**src/rtl/prime_pkg.sv**
```systemverilog
// Shared types and limits for the sequential prime checker.
package prime_pkg;

  // Supported operand widths for prime_checker_seq
  localparam int unsigned MIN_WIDTH = 3;
  localparam int unsigned MAX_WIDTH = 32;

  // Controller states
  typedef enum logic [2:0] {
    IDLE = 3'd0,
    INIT = 3'd1,
    DIV  = 3'd2,
    EVAL = 3'd3,
    DONE = 3'd4
  } prime_state_t;

endpackage

```
**src/rtl/mod_unit.sv**
```systemverilog
// Restoring-remainder unit: dividend mod divisor, one quotient bit per cycle, MSB first.
// The first bit is folded into the load edge, so rdy rises WIDTH edges after a cycle
// in which load was asserted. rdy stays high whenever no remainder is in flight.
module mod_unit #(
  parameter int unsigned WIDTH = 8
) (
  input  logic             clk,
  input  logic             rst,
  input  logic             load,
  input  logic [WIDTH-1:0] dividend,
  input  logic [WIDTH-1:0] divisor,
  output logic [WIDTH-1:0] rem,
  output logic             rdy
);

  localparam int unsigned CW = $clog2(WIDTH + 1);

  logic [CW-1:0]    cnt_q, cnt_d;
  logic [WIDTH-1:0] sh_q, sh_d;
  logic [WIDTH-1:0] div_q, div_d;
  logic [WIDTH-1:0] rem_q, rem_d;

  logic [WIDTH-1:0] cur_rem;
  logic [WIDTH-1:0] cur_div;
  logic             cur_bit;
  logic [WIDTH:0]   trial;
  logic [WIDTH-1:0] rem_step;

  // One restoring step on the current partial remainder (zero on load)
  always_comb begin
    cur_rem = load ? '0 : rem_q;
    cur_bit = load ? dividend[WIDTH-1] : sh_q[WIDTH-1];
    cur_div = load ? divisor : div_q;
    // Partial remainder < divisor, so the shifted trial needs one extra bit
    trial   = {cur_rem, cur_bit};
    if (trial >= {1'b0, cur_div}) begin
      rem_step = WIDTH'(trial - {1'b0, cur_div});
    end else begin
      rem_step = trial[WIDTH-1:0];
    end
  end

  // Next-state: start a new division on load, otherwise step until the count drains
  always_comb begin
    cnt_d = cnt_q;
    sh_d  = sh_q;
    div_d = div_q;
    rem_d = rem_q;
    if (load) begin
      sh_d  = dividend << 1;
      div_d = divisor;
      cnt_d = CW'(WIDTH - 1);
      rem_d = rem_step;
    end else if (cnt_q != '0) begin
      sh_d  = sh_q << 1;
      cnt_d = cnt_q - CW'(1);
      rem_d = rem_step;
    end
  end

  // Datapath registers
  always_ff @(posedge clk or posedge rst) begin
    if (rst) begin
      cnt_q <= '0;
      sh_q  <= '0;
      div_q <= '0;
      rem_q <= '0;
    end else begin
      cnt_q <= cnt_d;
      sh_q  <= sh_d;
      div_q <= div_d;
      rem_q <= rem_d;
    end
  end

  assign rem = rem_q;
  assign rdy = (cnt_q == '0);

endmodule

```
**src/rtl/prime_checker_seq.sv**
```systemverilog
// Sequential trial-division primality tester with a start/done handshake.
// Optional feature macro: PRIME_ODD_SKIP_EN (divisors 2, 3, 5, 7, ... instead of 2, 3, 4, ...).
module prime_checker_seq
  import prime_pkg::*;
#(
  parameter int unsigned WIDTH = 8
) (
  input  logic             clk,
  input  logic             rst,
  input  logic             start,
  input  logic [WIDTH-1:0] n,
  output logic             busy,
  output logic             done,
  output logic             prime
);

  if (WIDTH < MIN_WIDTH || WIDTH > MAX_WIDTH) begin : g_bad_width
    $error("prime_checker_seq: WIDTH out of range");
  end

  prime_state_t       state_q, state_d;
  logic [WIDTH-1:0]   n_q, n_d;
  logic [WIDTH-1:0]   d_q, d_d;
  logic               prime_q, prime_d;

  logic               load;
  logic [WIDTH-1:0]   rem;
  logic               rdy;
  logic [WIDTH-1:0]   d_next;
  logic [2*WIDTH-1:0] d_next_sq;
  logic               past_root;

`ifdef PRIME_ODD_SKIP_EN
  // After 2, only odd candidates can be the smallest factor
  assign d_next = (d_q == WIDTH'(2)) ? WIDTH'(3) : d_q + WIDTH'(2);
`else
  assign d_next = d_q + WIDTH'(1);
`endif

  // Square at double width so n = 2^WIDTH-1 cannot overflow the compare
  always_comb begin
    d_next_sq = {{WIDTH{1'b0}}, d_next} * {{WIDTH{1'b0}}, d_next};
    past_root = d_next_sq > {{WIDTH{1'b0}}, n_q};
  end

  mod_unit #(
    .WIDTH (WIDTH)
  ) u_mod (
    .clk      (clk),
    .rst      (rst),
    .load     (load),
    .dividend (n_q),
    .divisor  (d_d),
    .rem      (rem),
    .rdy      (rdy)
  );

  // Controller next-state and divisor sequencing
  always_comb begin
    state_d = state_q;
    n_d     = n_q;
    d_d     = d_q;
    prime_d = prime_q;
    load    = 1'b0;
    unique case (state_q)
      IDLE, DONE: begin
        if (start) begin
          n_d     = n;
          prime_d = 1'b0;
          state_d = INIT;
        end else begin
          state_d = IDLE;
        end
      end
      INIT: begin
        if (n_q < WIDTH'(2)) begin
          prime_d = 1'b0;
          state_d = DONE;
        end else if (n_q < WIDTH'(4)) begin
          prime_d = 1'b1;
          state_d = DONE;
        end else begin
          d_d     = WIDTH'(2);
          load    = 1'b1;
          state_d = DIV;
        end
      end
      DIV: begin
        if (rdy) begin
          state_d = EVAL;
        end
      end
      EVAL: begin
        if (rem == '0) begin
          prime_d = 1'b0;
          state_d = DONE;
        end else if (past_root) begin
          prime_d = 1'b1;
          state_d = DONE;
        end else begin
          d_d     = d_next;
          load    = 1'b1;
          state_d = DIV;
        end
      end
      default: state_d = IDLE;
    endcase
  end

  // Controller registers
  always_ff @(posedge clk or posedge rst) begin
    if (rst) begin
      state_q <= IDLE;
      n_q     <= '0;
      d_q     <= '0;
      prime_q <= 1'b0;
    end else begin
      state_q <= state_d;
      n_q     <= n_d;
      d_q     <= d_d;
      prime_q <= prime_d;
    end
  end

  assign busy  = (state_q == INIT) || (state_q == DIV) || (state_q == EVAL);
  assign done  = (state_q == DONE);
  assign prime = prime_q;

endmodule

```
**config.mk**
```make
export PLATFORM = ihp-sg13g2
export DESIGN_NAME = prime_checker_seq
export DESIGN_NICKNAME = d
export VERILOG_FILES = /design/src/rtl/prime_pkg.sv /design/src/rtl/mod_unit.sv /design/src/rtl/prime_checker_seq.sv
export SDC_FILE = /design/constraint.sdc
export NUM_CORES = 1
export LEC_CHECK = 0
export BUFFER_PORTS_ARGS = -buffer_cell sg13g2_buf_4
export CAP_MARGIN = 15
export CORE_MARGIN = 20
export CORE_UTILIZATION = 65
export DETAILED_ROUTE_END_ITERATION = 10
export MAX_ROUTING_LAYER = Metal4
export PLACE_DENSITY = 0.83
export SYNTH_ARGS = -nofsm -noshare
export SYNTH_HDL_FRONTEND = slang
export SYNTH_SLANG_ARGS = --single-unit
```
**constraint.sdc**
```tcl
create_clock -name clk -period 3.6 [get_ports clk]
set_clock_uncertainty 0.1 [all_clocks]
set_input_delay 0.54 -clock clk [delete_from_list [all_inputs] [get_ports clk]]
set_output_delay 0.54 -clock clk [all_outputs]
set_load 0.01 [all_outputs]
```
## Word level (Yosys, flattened, before mapping)

Cells that the tools add are included.

- Add/subtract/negate cells: 3
- Multiply operators: 1
- Magnitude comparators: 4
- Equality and inequality tests: 8
- Mux-type cells: 33
- Reductions and logical operators: 11

Operators by type and width:

| operator | number |
|---|---|
| 2-to-1 mux 8 bit | 11 |
| > comparator 16 x 8 -> 1 bit | 1 |
| multiplier 8 x 8 -> 16 bit | 1 |
| case mux 8 bit (2 select lines) | 1 |
| 2-to-1 mux 3 bit | 5 |
| case mux 3 bit (4 select lines) | 1 |
| 2-to-1 mux 1 bit | 11 |
| greater-or-equal comparator 9 x 8 -> 1 bit | 1 |
| adder 8 x 1 -> 8 bit, second input constant | 1 |
| logical NOT 8 bit | 1 |
| less-than comparator 8 x 2 -> 1 bit, second input constant | 1 |
| less-than comparator 8 x 3 -> 1 bit, second input constant | 1 |
| 2-to-1 mux 4 bit | 2 |
| subtractor 8 bit | 1 |
| equality test 3 x 2 -> 1 bit, second input constant | 2 |
| inequality test 3 bit, second input constant | 2 |
| logical NOT 4 bit | 1 |
| inequality test 2 bit, second input constant | 2 |
| AND reduction 4 bit | 1 |
| nonzero test 4 bit | 1 |
| subtractor 4 x 1 -> 4 bit, second input constant | 1 |
| equality test 3 x 1 -> 1 bit, second input constant | 1 |
| equality test 3 bit, second input constant | 1 |
| logical NOT 3 bit | 1 |
| 7 further kinds | 8 |

- Register bits: 48
- Input bits: 11
- Output and inout bits: 3
- Word-level logic and storage cells: 68

## Depth between registers and ports, before layout

Gate-level depths: netlist (run 1).

- Depth in word-level cells: 11
- Depth in mapped cells: 23
- Mapped depth without buffers: 16

## By module

A second synthesis (run 1) with hierarchy kept.

- Cell total of the unflattened synthesis: 722
- Area, all modules: 9109.1 µm²

Modules (own cells, without submodules):

| module | instances | cells each | area an instance (µm²) | seq. area each (µm²) |
|---|---|---|---|---|
| prime_checker_seq | 1 | 513 | 6046.8 | 979.8 |
| mod_unit | 1 | 209 | 3062.3 | 1322.7 |

## Worst setup path before layout (run 1)

No wires, ideal clock.

- Path kind: reg-to-reg
- Start: register d_q[1]
- End: register u_mod.rem_q[3], in the netlist u_mod.rem[3]
- Library setup time: 0.129 ns
- Arrival time: 2.813 ns
- Required time: 3.371 ns
- Slack: 0.558 ns
- Stages on the path, launching flop included: 21
- Path buffers: 4
- Clock period less this slack: 3.042 ns
- Cell sequence: dfrbpq_1 -> buf_16 -> and2_1 -> buf_4 -> mux2_2 -> a221oi_1 -> nor4_1 -> nand2b_1 -> a221oi_1 -> xor2_1 -> a21oi_1 -> or4_1 -> a221oi_1 -> nand4_1 -> buf_4 -> mux2_1 -> nand4_1 -> buf_4 -> mux2_1 -> nor2_1 -> nor3_1

- Cells in the longest elaborated chain, start to end: 11
- Elaborated cells on any way between the ends: 20
- Those cells by class: add/sub (2); mul (1); order compare (2); mux (14); reduce/logical (1)

RTL lines:

| element | RTL line | source |
|---|---|---|
| from (decl) | prime_checker_seq.sv:23 | `logic [WIDTH-1:0] d_q, d_d;` |
| from (signal assigned) | prime_checker_seq.sv:115 | `d_q <= '0;` |
| from (signal assigned) | prime_checker_seq.sv:120 | `d_q <= d_d;` |
| adder 8 x 1 -> 8 bit | prime_checker_seq.sv:37 | `assign d_next = d_q + WIDTH'(1);` |
| multiplier 8 x 8 -> 16 bit | prime_checker_seq.sv:42 | `d_next_sq = {{WIDTH{1'b0}}, d_next} * {{WIDTH{1'b0}}, d_next};` |
| > comparator 16 x 8 -> 1 bit | prime_checker_seq.sv:43 | `past_root = d_next_sq > {{WIDTH{1'b0}}, n_q};` |
| 2-to-1 mux 1 bit or 2-to-1 mux 8 bit (tied branches) | prime_checker_seq.sv:97 | `end else if (past_root) begin` |
| 2-to-1 mux 1 bit or 2-to-1 mux 8 bit (tied branches) | prime_checker_seq.sv:94 | `if (rem == '0) begin` |
| case mux 1 bit (2 select lines) or case mux 8 bit (2 select lines) (tied branches) | prime_checker_seq.sv:65 | `unique case (state_q)` |
| 2-to-1 mux 1 bit (tied with other cells) | mod_unit.sv:32 | `cur_bit = load ? dividend[WIDTH-1] : sh_q[WIDTH-1];` |
| subtractor 8 bit or greater-or-equal comparator 9 x 8 -> 1 bit (tied branches) | mod_unit.sv:37, mod_unit.sv:36 |  |
| 2-to-1 mux 8 bit | mod_unit.sv:36 | `if (trial >= {1'b0, cur_div}) begin` |
| 2-to-1 mux 8 bit | mod_unit.sv:54 | `end else if (cnt_q != '0) begin` |
| 2-to-1 mux 8 bit | mod_unit.sv:49 | `if (load) begin` |
| to (signal assigned) | mod_unit.sv:72 | `rem_q <= rem_d;` |
| to (decl) | mod_unit.sv:21 | `logic [WIDTH-1:0] rem_q, rem_d;` |

Parallel ways exist; a longest one is shown, timed or not. The select of a mux whose other input is x is not followed.
A chain may end at the register's enable or synchronous reset.

## Worst setup path after layout (run 1)

- Start: register d_q[1]
- End: register u_mod.rem_q[4], in the netlist u_mod.rem[4]

The elaborated chain is that of the path after synthesis.

==> summary.txt, run 1 <==
STA
  • Min cycle time layout: roughly 3.4 ns
  • Fin Hold WS: approximately 0.21 ns
  • FMAX: just under 300 MHz
  • Endpoints failing setup: 0
  • Max-fanout violation count: 0
  • Slew margin rel.: 87.3%
  • Final Slew Violations: 0
  • Final hold violation count: 0
  • TNS Setup: 0 ns
  • Final period util: 94.6%
  • Worst Max-Slew Pin Slew: 0.318 ns

Yosys
  • Net count after synthesis: between 700 and 800
  • Syn. warnings: 1
  • Synth Register Bits: 47
  • Netlist cell types: 32
  • Mapped Avg Cell Area: 12.3 um2
  • Number of cells produced by synthesis: ~750
  • Synth Flop Type: dfrbpq_1
  • Post-synthesis sequential area ratio: 25.1%
  • Mapped Area: 9180 um2

Pwr
  • Worst VDD drop: 7.86 mV
  • Lkg Pwr: 0.269 uW
  • Pwr per Cell Area: around 280 nW/um2

Drt
  • Metal2 Wirelength: approximately 9.7 mm
  • DR iter-0 viols: 478
  • Routed length on Metal3: 9.02 mm
  • DRC Markers: 0
  • TritonRoute pass-1 iters: 4
  • Vias: roughly 5700
  • Final ANT Viol Nets: 0
  • Metal4 routed WL: approximately 1.6 mm
  • Detailed-route wire length per cell: about 25 um
  • Post-Route WL: 20.3 mm
  • DR vias/cell: 6.93

Global route
  • Vias in the first global route: around 5300
  • GRT Util Overall: 14.6%
  • First-pass GRT wire length: 32.3 mm
  • Largest net degree at the start of global routing: 9
  • Initial antenna violation count: 0
  • GR Overflow Total: 0

Placed design
  • Routability Congestion: about 0.66
  • Dpl cells: 794
  • # port buffers: 13
  • Post-DP HPWL: 16.0 mm

Setup path
  • Critical Path RT: 3.61 ns
  • Crit. End Element: register
  • Setup slack, reg-to-reg: 0.19 ns
  • Worst-path maximum fanout: 8
  • CP Launch Type: register
  • Critical path class: register to register
  • Critical Path AT: 3.41 ns

Layout
  • Final layout net count: 839
  • Non-Filler Instances: around 830
  • Diode count: 0
  • Util after Layout: roughly three quarters
  • Share of layout cells above drive strength 1: 7.98%
  • Area grow syn2layout: 7.79%

Clock network
  • Num CTS Buffers: 9
  • Root buffer cell: buf_4
  • H-tree Lvls: 3
  • Clock Tree Buf Depth: 2
  • CTS tree: done
  • Clk sink count: 47
  • Skew-Pair Late Insertion Delay: 0.23 ns
  • CTS clock-pin slew for the worst setup and hold paths: approximately 0.05 ns

Floorplan
  • # IOs: 14
  • Starting Density: 68.3%
  • Cell row count: 30
  • Core area: 13400 um2
  • Taps Inserted: 0
  • DIE AREA: approximately 25000 um2
  • Die Span Y: 159 um
  • Die width: 159 um

Job
  • Max-cap violations: 0

Min path
  • Hold/Removal Path Class: register to register

Outcome
  • Status: completed
[worst paths after layout]
kind,startpoint,endpoint,cells after the start
min reg2reg,u_mod.sh_q[1],u_mod.sh_q[1],2
min in group asynchronous,rst,u_mod.sh_q[3],2
min,u_mod.sh_q[1],u_mod.sh_q[1],2
max in group asynchronous,rst,u_mod.rem[6],6
max reg2reg,d_q[1],u_mod.rem[4],22
max,d_q[1],u_mod.rem[4],22
[worst max-delay path, stage by stage (launching register included)]
cell and delay, ns:
dfrbpq_1 0.20, buf_2 0.13, buf_2 0.13, nand2b_1 0.11, o21ai_1 0.19, mux2_1 0.17, nand2_2 0.11, xnor2_1 0.17
xnor2_1 0.17, buf_1 0.13, mux2_1 0.17, o21ai_1 0.14, nand4_1 0.14, a21oi_1 0.14, nand4_1 0.11, buf_4 0.12
mux2_1 0.15, nand4_1 0.17, buf_1 0.20, buf_1 0.11, o21ai_1 0.04, a221oi_1 0.11, nor2_1 0.08
[cell usage after synthesis (2+ instances only)]
cell type   n  area share [%]
or2_1      11             1.1
or4_1       2            0.32
xor2_1      8             1.3
mux2_1     28             5.5
nand2_2     2            0.24
nor4_1      9             1.1
nand3_1    30             3.0
nand2_1    77             6.1
a22oi_1    16             1.9
xnor2_1    27             4.3
o21ai_1    78             7.7
or3_1       8             1.1
inv_1      21             1.2
nor2_1     78             6.2
dfrbpq_1   47              25
nand3b_1   10             1.4
buf_2      24             2.4
a221oi_1   25             4.0
buf_4       7             1.1
nand2b_1   19             1.9
nor2b_1    17             1.7
and3_1      9             1.2
a21oi_1    64             6.3
inv_2       2            0.16
a21o_1     24             3.3
buf_1      36             2.8
nand4_1    11             1.3
and2_1     34             3.4
nor3_1     22             2.2
[area by class of cell]
type,instances,area (um2)
Multi-Input combinational cell,611,6170
Clock inverter,1,5.44
Inverter,23,129
Sequential cell,47,2310
Clock buffer,9,131
Fill cell,678,3550
Timing Repair Buffer,136,1150
[sequential cells by signal, summed over array words and instances (netlist names)]
name	count
d_q	8
n_q	8
prime	1
state_q	3
u_mod.cnt_q	4
u_mod.div_q	8
u_mod.rem	8
u_mod.sh_q	7
[power by group]
part	internal [uW]	switching, uW
clock	92.8	113
sequential	999	143
combinational	646	815
[through the flow]
stage	power [uW]	area, um2	worst slack, ns
CTS	2750	9660	0.104
finish	2810	9900	0.195
detailed placement	2530	9500	-0.0136
global route	2990	9900	-0.0341
global placement	2460	9500	0.183
floorplan	2210	9180	0.558
[cells in the final DEF, fill, tap and decap left out, types with 9 or more instances in the layout]
cell / n
mux2_1: 28
a21o_1: 23
buf_4: 25
nand2_1: 73
buf_1: 100
inv_1: 22
nor4_1: 9
and3_1: 9
and2_1: 33
dfrbpq_1: 43
or2_1: 11
nor2_1: 76
a221oi_1: 25
nand3_1: 30
nand4_1: 11
nand3b_1: 10
xnor2_1: 27
a22oi_1: 16
nor2b_1: 17
a21oi_1: 62
nor3_1: 21
nand2b_1: 19
buf_2: 19
o21ai_1: 78
[layer usage]
metal   global-route usage (%)  up-vias  share of wire, %
Metal1                       -     2811                 -
Metal2                    26.4     2591                48
Metal3                    16.4      333                44
Metal4                   0.339        0               7.9
Metal5                       -        -                 0
[what timing repair did]
action | in CTS | in global routing
setup buffers | 2 | 21
hold buffers | 0 | 0
pin swaps | 1 | 19
setup endpoints to repair | 3 | 22
endpoints found under the hold margin | 0 | 0
gates resized for setup | 0 | 27
cloned | 0 | 0
[kinds of logic (layout without fill, tap and decap cells)]
kind of cell | Yosys count | after routing | share of synthesized area [%]
mux | 29 | 29 | 5.75
flops | 47 | 47 | 25.1
simple gates | 339 | 339 | 32.1
xor+xnor | 35 | 35 | 5.53
buf+inv | 91 | 169 | 8.22
compound gates | 208 | 208 | 23.4
Power figures use the tool's default switching activity.
==> inputs of run 2 (changes only) <==
--- a/config.mk
+++ b/config.mk
@@ -7,6 +7,7 @@
 export LEC_CHECK = 0
 export BUFFER_PORTS_ARGS = -buffer_cell sg13g2_buf_4
 export CAP_MARGIN = 15
+export CORE_ASPECT_RATIO = 0.5
 export CORE_MARGIN = 20
 export CORE_UTILIZATION = 65
 export DETAILED_ROUTE_END_ITERATION = 10
==> summary.txt, run 2 (synthesis gave the netlist of run 1 again) <==
Global route
  • First-pass GRT wire length: 31.9 mm (was 32.3 mm)
  • Initial antenna violation count: 0 (unchanged)
  • Largest net degree at the start of global routing: 9 (unchanged)
  • Vias in the first global route: 5338 (was 5348)
  • GR Overflow Total: 0 (unchanged)
  • GRT Util Overall: 14.0% (was 14.6%)

Placed design
  • Post-DP HPWL: 15.6 mm (was 16.0 mm)
  • # port buffers: 13 (unchanged)
  • Routability Congestion: 0.608 (was 0.659)
  • Post-DP Area: 9430 um2 (was 9500 um2)

Layout
  • Final layout net count: 828 (was 839)
  • Area occupied by multi-input gates: 6190 um2 (was 6170 um2)
  • Finished layout cell area: 9900 um2 (about the same)
  • Most common cell after layout, fill and taps aside: buf_1 (unchanged)
  • Diode count: 0 (unchanged)
  • Most frequent cells in the layout: 96 x buf_1, 78 x nor2_1, 78 x o21ai_1 (was 100 x buf_1, 78 x o21ai_1, 76 x nor2_1)
  • Share of layout cells above drive strength 1: 7.35% (was 7.98%)
  • Fill count: 649 (was 678)
  • Register area: 2310 um2 (about the same)
  • Area grow syn2layout: 7.87% (was 7.79%)

Clock network
  • Clock Tree Buf Depth: 2 (unchanged)
  • CTS clock-pin slew for the worst setup and hold paths: 0.03 ns (was 0.05 ns)
  • CTS tree: done (unchanged)
  • Num CTS Buffers: 9 (unchanged)
  • Skew-Pair Late Insertion Delay: 0.17 ns (was 0.23 ns)
  • Root buffer cell: buf_8 (was buf_4)
  • CTS Hold Bufs: 0 (unchanged)
  • H-tree Lvls: 3 (unchanged)
  • Clk sink count: 47 (unchanged)

STA
  • Final Slew Violations: 0 (unchanged)
  • Fin Hold WS: 0.196 ns (was 0.209 ns)
  • Max-fanout violation count: 0 (unchanged)
  • Final period util: 95.1% (was 94.6%)
  • Endpoints failing setup: 0 (unchanged)
  • Worst Max-Slew Pin Slew: 0.339 ns (was 0.318 ns)
  • Slew margin rel.: 86.5% (was 87.3%)
  • FMAX: 292 MHz (was 294 MHz)
  • Final hold violation count: 0 (unchanged)
  • Min cycle time layout: 3.42 ns (was 3.41 ns)

Pwr
  • Lkg Pwr: 0.263 uW (was 0.269 uW)
  • Worst VDD drop: 5.61 mV (was 7.86 mV)
  • Pwr per Cell Area: 296 nW/um2 (was 284 nW/um2)

Setup path
  • Worst-path maximum fanout: 7 (was 8)
  • Largest delay share family, worst path: simple AND/OR/NAND/NOR gates (was buffers and inverters)
  • Max stage delay on crit path: 0.26 ns (was 0.20 ns)
  • CP most frequent cell: a221oi_1
  • Worst path depth: 20 (was 22)
  • CP Launch Type: register (unchanged)
  • Crit. End Element: register (unchanged)
  • Critical path class: register to register (unchanged)
  • Worst path slowest cell: dfrbpq_1 (unchanged)
  • CP cell instances: and2_2, mux2_2, a221oi_1, nor4_1, nand2b_1, a221oi_1, xor2_1, a22oi_1, or4_1, a221oi_1, nand4_1, buf_2, buf_1, nand3_1, nand4_1, buf_2, buf_1, nand2_2, xor2_1, o21ai_1 (was buf_2, buf_2, nand2b_1, o21ai_1, mux2_1, nand2_2, xnor2_1, xnor2_1, buf_1, mux2_1, o21ai_1, nand4_1, a21oi_1, nand4_1, buf_4, mux2_1, nand4_1, buf_1, buf_1, o21ai_1, a221oi_1, nor2_1)
  • Critical Path RT: 3.55 ns (was 3.61 ns)
  • Critical Path AT: 3.37 ns (was 3.41 ns)
  • Worst path bufs/invs: 4 (was 6)
  • R2R cell count: 20 (was 22)

Drt
  • Detailed-route wire length per cell: 24.7 um (was 24.6 um)
  • DR vias/cell: 6.96 (was 6.93)
  • TritonRoute pass-1 iters: 5 (was 4)
  • DRC Markers: 0 (unchanged)
  • Post-Route WL: 20.1 mm (was 20.3 mm)
  • Final ANT Viol Nets: 0 (unchanged)
  • Vias: 5682 (was 5735)
  • DR iter-0 viols: 318 (was 478)

Floorplan
  • Starting Density: 69.0% (was 68.3%)
  • Die Span Y: 124 um (was 159 um)
  • # IOs: 14 (unchanged)
  • Taps Inserted: 0 (unchanged)
  • DIE AREA: 25800 um2 (was 25200 um2)
  • Die width: 208 um (was 159 um)
  • Core area: 13300 um2 (was 13400 um2)
  • Cell row count: 21 (was 30)

Job
  • Max-cap violations: 0 (unchanged)

Min path
  • Hold Path Stages: 2 (unchanged)
  • Hold/Removal Path Class: register to register (unchanged)

Outcome
  • Status: completed (unchanged)
==> run 2: path summary, 6_finish.rpt <==
path | slack (ns) | end | startpoint
min reg2reg | 0.20 | u_mod.sh_q[1] | u_mod.sh_q[1]
max | 0.18 | u_mod.rem[0] | d_q[1]
min in group asynchronous | 0.58 | state_q[2] | rst
max reg2reg | 0.18 | u_mod.rem[0] | d_q[1]
min | 0.20 | u_mod.sh_q[1] | u_mod.sh_q[1]
max in group asynchronous | 2.01 | n_q[1] | rst
==> run 2: where the power goes <==
| group | switching (uW) | internal (uW) |
|---|---|---|
| clock network | 126 | 184 |
| logic | 812 | 655 |
| registers | 149 | 1000 |
| total | 1090 | 1840 |
==> run 2: final cells by class <==
cell class              count  area share (%)
clock buffers               9            2.14
clock inverters             1          0.0550
inverters                  23            1.30
multi-input cells         611            62.5
flip-flops and latches     47            23.3
repair buffers            125            10.8
==> run 2: layer usage <==
metal	GRT usage [%]	routed length, um
Metal3	17.3	9500
Metal4	0.377	1290
Metal5	-	0
Metal2	23.5	9350
==> run 2: tightest hold or removal path: stages, from the launching register on <==
cell,delay [ns]
dfrbpq_1,0.18
nand3_1,0.04
o21ai_1,0.04
==> run 2: repair_timing <==
action / 4_1_cts / 5_1_grt
setup buffers: 0 / 21
pin swaps: 0 / 17
hold endpoints to repair: 0 / 0
endpoints found under the setup margin: 1 / 28
resized for setup: 1 / 24
==> run 2: stage by stage <==
step / utilization (%) / total power [uW] / TNS, ns / setup slack (ns) / cells
2_1_floorplan: - / 2210 / 0 / 0.558 / 749
3_3_place_gp: 70.9 / 2490 / 0 / 0.185 / 784
3_5_place_dp: 70.9 / 2530 / 0 / 0.0135 / 785
4_1_cts: 72.6 / 2850 / 0 / 0.0414 / 795
5_1_grt: 74.5 / 3110 / -0.251 / -0.0492 / 816
6_report: 74.5 / 2930 / 0 / 0.178 / 816
==> inputs of run 3 (changes only) <==
--- a/config.mk
+++ b/config.mk
@@ -15,4 +15,5 @@
 export PLACE_DENSITY = 0.83
 export SYNTH_ARGS = -nofsm -noshare
 export SYNTH_HDL_FRONTEND = slang
+export SYNTH_HIERARCHICAL = 1
 export SYNTH_SLANG_ARGS = --single-unit
==> summary.txt, run 3 <==
Outcome
  • Status: complete, but fails checks (was completed)
  • Failing checks: setup timing

Clock network
  • Clock Tree Buf Depth: 2 (unchanged)
  • Clk sink count: 47 (unchanged)
  • Skew-Pair Late Insertion Delay: 0.17 ns (about the same)
  • CTS tree: done (unchanged)
  • H-tree Lvls: 3 (unchanged)
  • CTS clock-pin slew for the worst setup and hold paths: 0.03 ns (about the same)
  • Num CTS Buffers: 9 (unchanged)
  • Root buffer cell: buf_8 (unchanged)

Layout
  • Share of layout cells above drive strength 1: 11.5% (was 7.35%)
  • Non-Filler Instances: 978 (was 816)
  • Area grow syn2layout: 24.2% (was 7.87%)
  • Final layout net count: 984 (was 828)
  • Finished layout cell area: 11300 um2 (was 9900 um2)
  • Most common cell after layout, fill and taps aside: buf_1 (unchanged)
  • Most frequent cells in the layout: 237 x buf_1, 82 x o21ai_1, 72 x nand2_1 (was 96 x buf_1, 78 x nor2_1, 78 x o21ai_1)
  • Diode count: 0 (unchanged)

STA
  • FMAX: 235 MHz (was 292 MHz)
  • TNS Setup: -4.81 ns (was 0 ns)
  • Endpoints failing setup: 8 (was 0)
  • Post-route setup slack: -0.650 ns (was 0.178 ns)
  • Final hold violation count: 0 (unchanged)
  • Max-fanout violation count: 0 (unchanged)
  • Final period util: 118% (was 95.1%)
  • Slew margin rel.: 75.8% (was 86.5%)
  • RSZ-0062 raised after global routing: true
  • Min cycle time layout: 4.25 ns (was 3.42 ns)
  • Final Slew Violations: 0 (unchanged)
  • Worst Max-Slew Pin Slew: 0.607 ns (was 0.339 ns)

Drt
  • DR iter-0 viols: 733 (was 318)
  • DR vias/cell: 6.99 (was 6.96)
  • Metal2 Wirelength: 11.5 mm (was 9.35 mm)
  • Detailed-route wire length per cell: 25.5 um (was 24.7 um)
  • TritonRoute pass-1 iters: 5 (unchanged)
  • DRC Markers: 0 (unchanged)
  • Routed length on Metal3: 9.68 mm (was 9.50 mm)
  • Final ANT Viol Nets: 0 (unchanged)
  • Vias: 6841 (was 5682)
  • Post-Route WL: 24.9 mm (was 20.1 mm)
  • Metal4 routed WL: 3.76 mm (was 1.29 mm)

Floorplan
  • Die Span Y: 124 um (about the same)
  • # IOs: 14 (unchanged)
  • Die width: 207 um (was 208 um)
  • Core area: 13300 um2 (about the same)
  • DIE AREA: 25700 um2 (was 25800 um2)
  • Starting Density: 68.7% (was 69.0%)
  • Taps Inserted: 0 (unchanged)
  • Cell row count: 21 (unchanged)

Global route
  • GRT Util Overall: 17.0% (was 14.0%)
  • Vias in the first global route: 6214 (was 5338)
  • Initial antenna violation count: 0 (unchanged)
  • Largest net degree at the start of global routing: 9 (unchanged)
  • First-pass GRT wire length: 38.4 mm (was 31.9 mm)
  • GR Overflow Total: 0 (unchanged)

Setup path
  • Critical Path AT: 4.18 ns (was 3.37 ns)
  • Critical path class: register to register (unchanged)
  • Critical Path RT: 3.53 ns (was 3.55 ns)
  • Crit. End Element: register (unchanged)
  • Worst-path maximum fanout: 5 (was 7)
  • CP most frequent cell: buf_2 (was a221oi_1)
  • Worst path slowest cell: dfrbpq_2 (was dfrbpq_1)
  • Max stage delay on crit path: 0.20 ns (was 0.26 ns)
  • CP Launch Type: register (unchanged)

Pwr
  • Pwr per Cell Area: 308 nW/um2 (was 296 nW/um2)
  • Worst VDD drop: 6.32 mV (was 5.61 mV)
  • Lkg Pwr: 0.211 uW (was 0.263 uW)

Yosys
  • Synth top area cells: dfrbpq_1 25%, o21ai_1 8.2%, nand2_1 5.9%, a21oi_1 5.8%, mux2_1 5.6% (was dfrbpq_1 25%, o21ai_1 7.7%, a21oi_1 6.3%, nor2_1 6.2%, nand2_1 6.1%)
  • Synth Register Bits: 47 (unchanged)
  • Count leader, synth: o21ai_1
  • Number of cells produced by synthesis: 722 (was 749)
  • Syn. warnings: 4 (was 1)
  • Synth cell count leaders: 82 x o21ai_1, 74 x nand2_1, 58 x a21oi_1 (was 78 x nor2_1, 78 x o21ai_1, 77 x nand2_1)
  • Top cell type's share of synthesized area: 25.3% (was 25.1%)
  • Mapped Avg Cell Area: 12.6 um2 (was 12.3 um2)
  • Net count after synthesis: 733 (was 760)
  • Mapped Area: 9110 um2 (was 9180 um2)
  • Post-synthesis sequential area ratio: 25.3% (was 25.1%)
  • Netlist cell types: 39 (was 32)
  • Cell taking the most area after synthesis: dfrbpq_1 (unchanged)
  • Synth Flop Type: dfrbpq_1 (unchanged)

Placed design
  • # port buffers: 13 (unchanged)
  • Post-DP HPWL: 17.3 mm (was 15.6 mm)
  • Routability Congestion: 0.595 (was 0.608)
  • Post-DP Area: 10600 um2 (was 9430 um2)
  • Dpl cells: 924 (was 785)
  • Setup WS pre-CTS: -0.415 ns (was 0.0135 ns)

Min path
  • Hold/Removal Path Class: register to register (unchanged)

Job
  • Max-cap violations: 0 (unchanged)
-- run 3: layout make-up --
class	count	area, um2
inverter	28	160
clock buffer	15	256
timing repair buffer	297	2430
fill	476	1950
sequential	47	2310
multi-input combinational	590	6150
clock inverter	1	5.44
-- run 3: critical path: cells and delay by family, from the launching register on --
| kind | cells | cell delay [ns] |
|---|---|---|
| flops | 1 | 0.20 |
| compound gates | 10 | 1.38 |
| buf+inv | 10 | 1.15 |
| xor+xnor | 1 | 0.19 |
| simple gates | 11 | 1.10 |
-- run 3: per-layer routing --
metal | share of wire, % | vias to the layer above | GRT usage [%]
Metal5 | 0 | - | -
Metal4 | 15 | 0 | 1.36
Metal3 | 39 | 661 | 17.2
Metal2 | 46 | 3083 | 32.3
Metal1 | - | 3097 | -
-- run 3: what timing repair did --
action                                 CTS  global route
gates resized for setup                 31            14
pin swaps                               39            29
hold buffers                             0             0
setup buffers                           27            11
setup endpoints to repair                8            18
endpoints found under the hold margin    0             0
-- run 3: path summary, 6_finish.rpt --
| path | start | depth (start not counted) | endpoint | slack [ns] |
|---|---|---|---|---|
| max | d_q[2] | 32 | u_mod/rem[2] | -0.65 |
| min | state_q[0] | 1 | state_q[0] | 0.21 |
| max reg2reg | d_q[2] | 32 | u_mod/rem[2] | -0.65 |
| min reg2reg | state_q[0] | 1 | state_q[0] | 0.21 |
| max in group asynchronous | rst | 4 | state_q[1] | 2.32 |
| min in group asynchronous | rst | 2 | n_q[6] | 0.54 |
-- run 3: logic make-up (layout without fill, tap and decap cells) --
kind of cell	after synthesis	count (layout)	synth area share [%]
muxes	28	28	5.58
DFF	47	47	25.3
xor gates and xnor gates	41	41	6.53
AOI/OAI and AO/OA	209	209	23.4
buffers and inverters	85	341	8.37
and+or+nand+nor	312	312	30.8
-- run 3: power by group --
part / internal, uW / switching [uW]
Combinational: 841 / 1140
Sequential: 1010 / 158
Clock: 203 / 138
-- run 3: metrics by stage --
step	power (uW)	hold slack, ns	utilization (%)
after detailed placement	2850	0.191	79.9
after CTS	3310	0.218	84.4
after global routing	3630	0.242	85.3
after floorplan	2300	0.168	-
final	3480	0.214	85.3
after global placement	2760	0.177	79.9
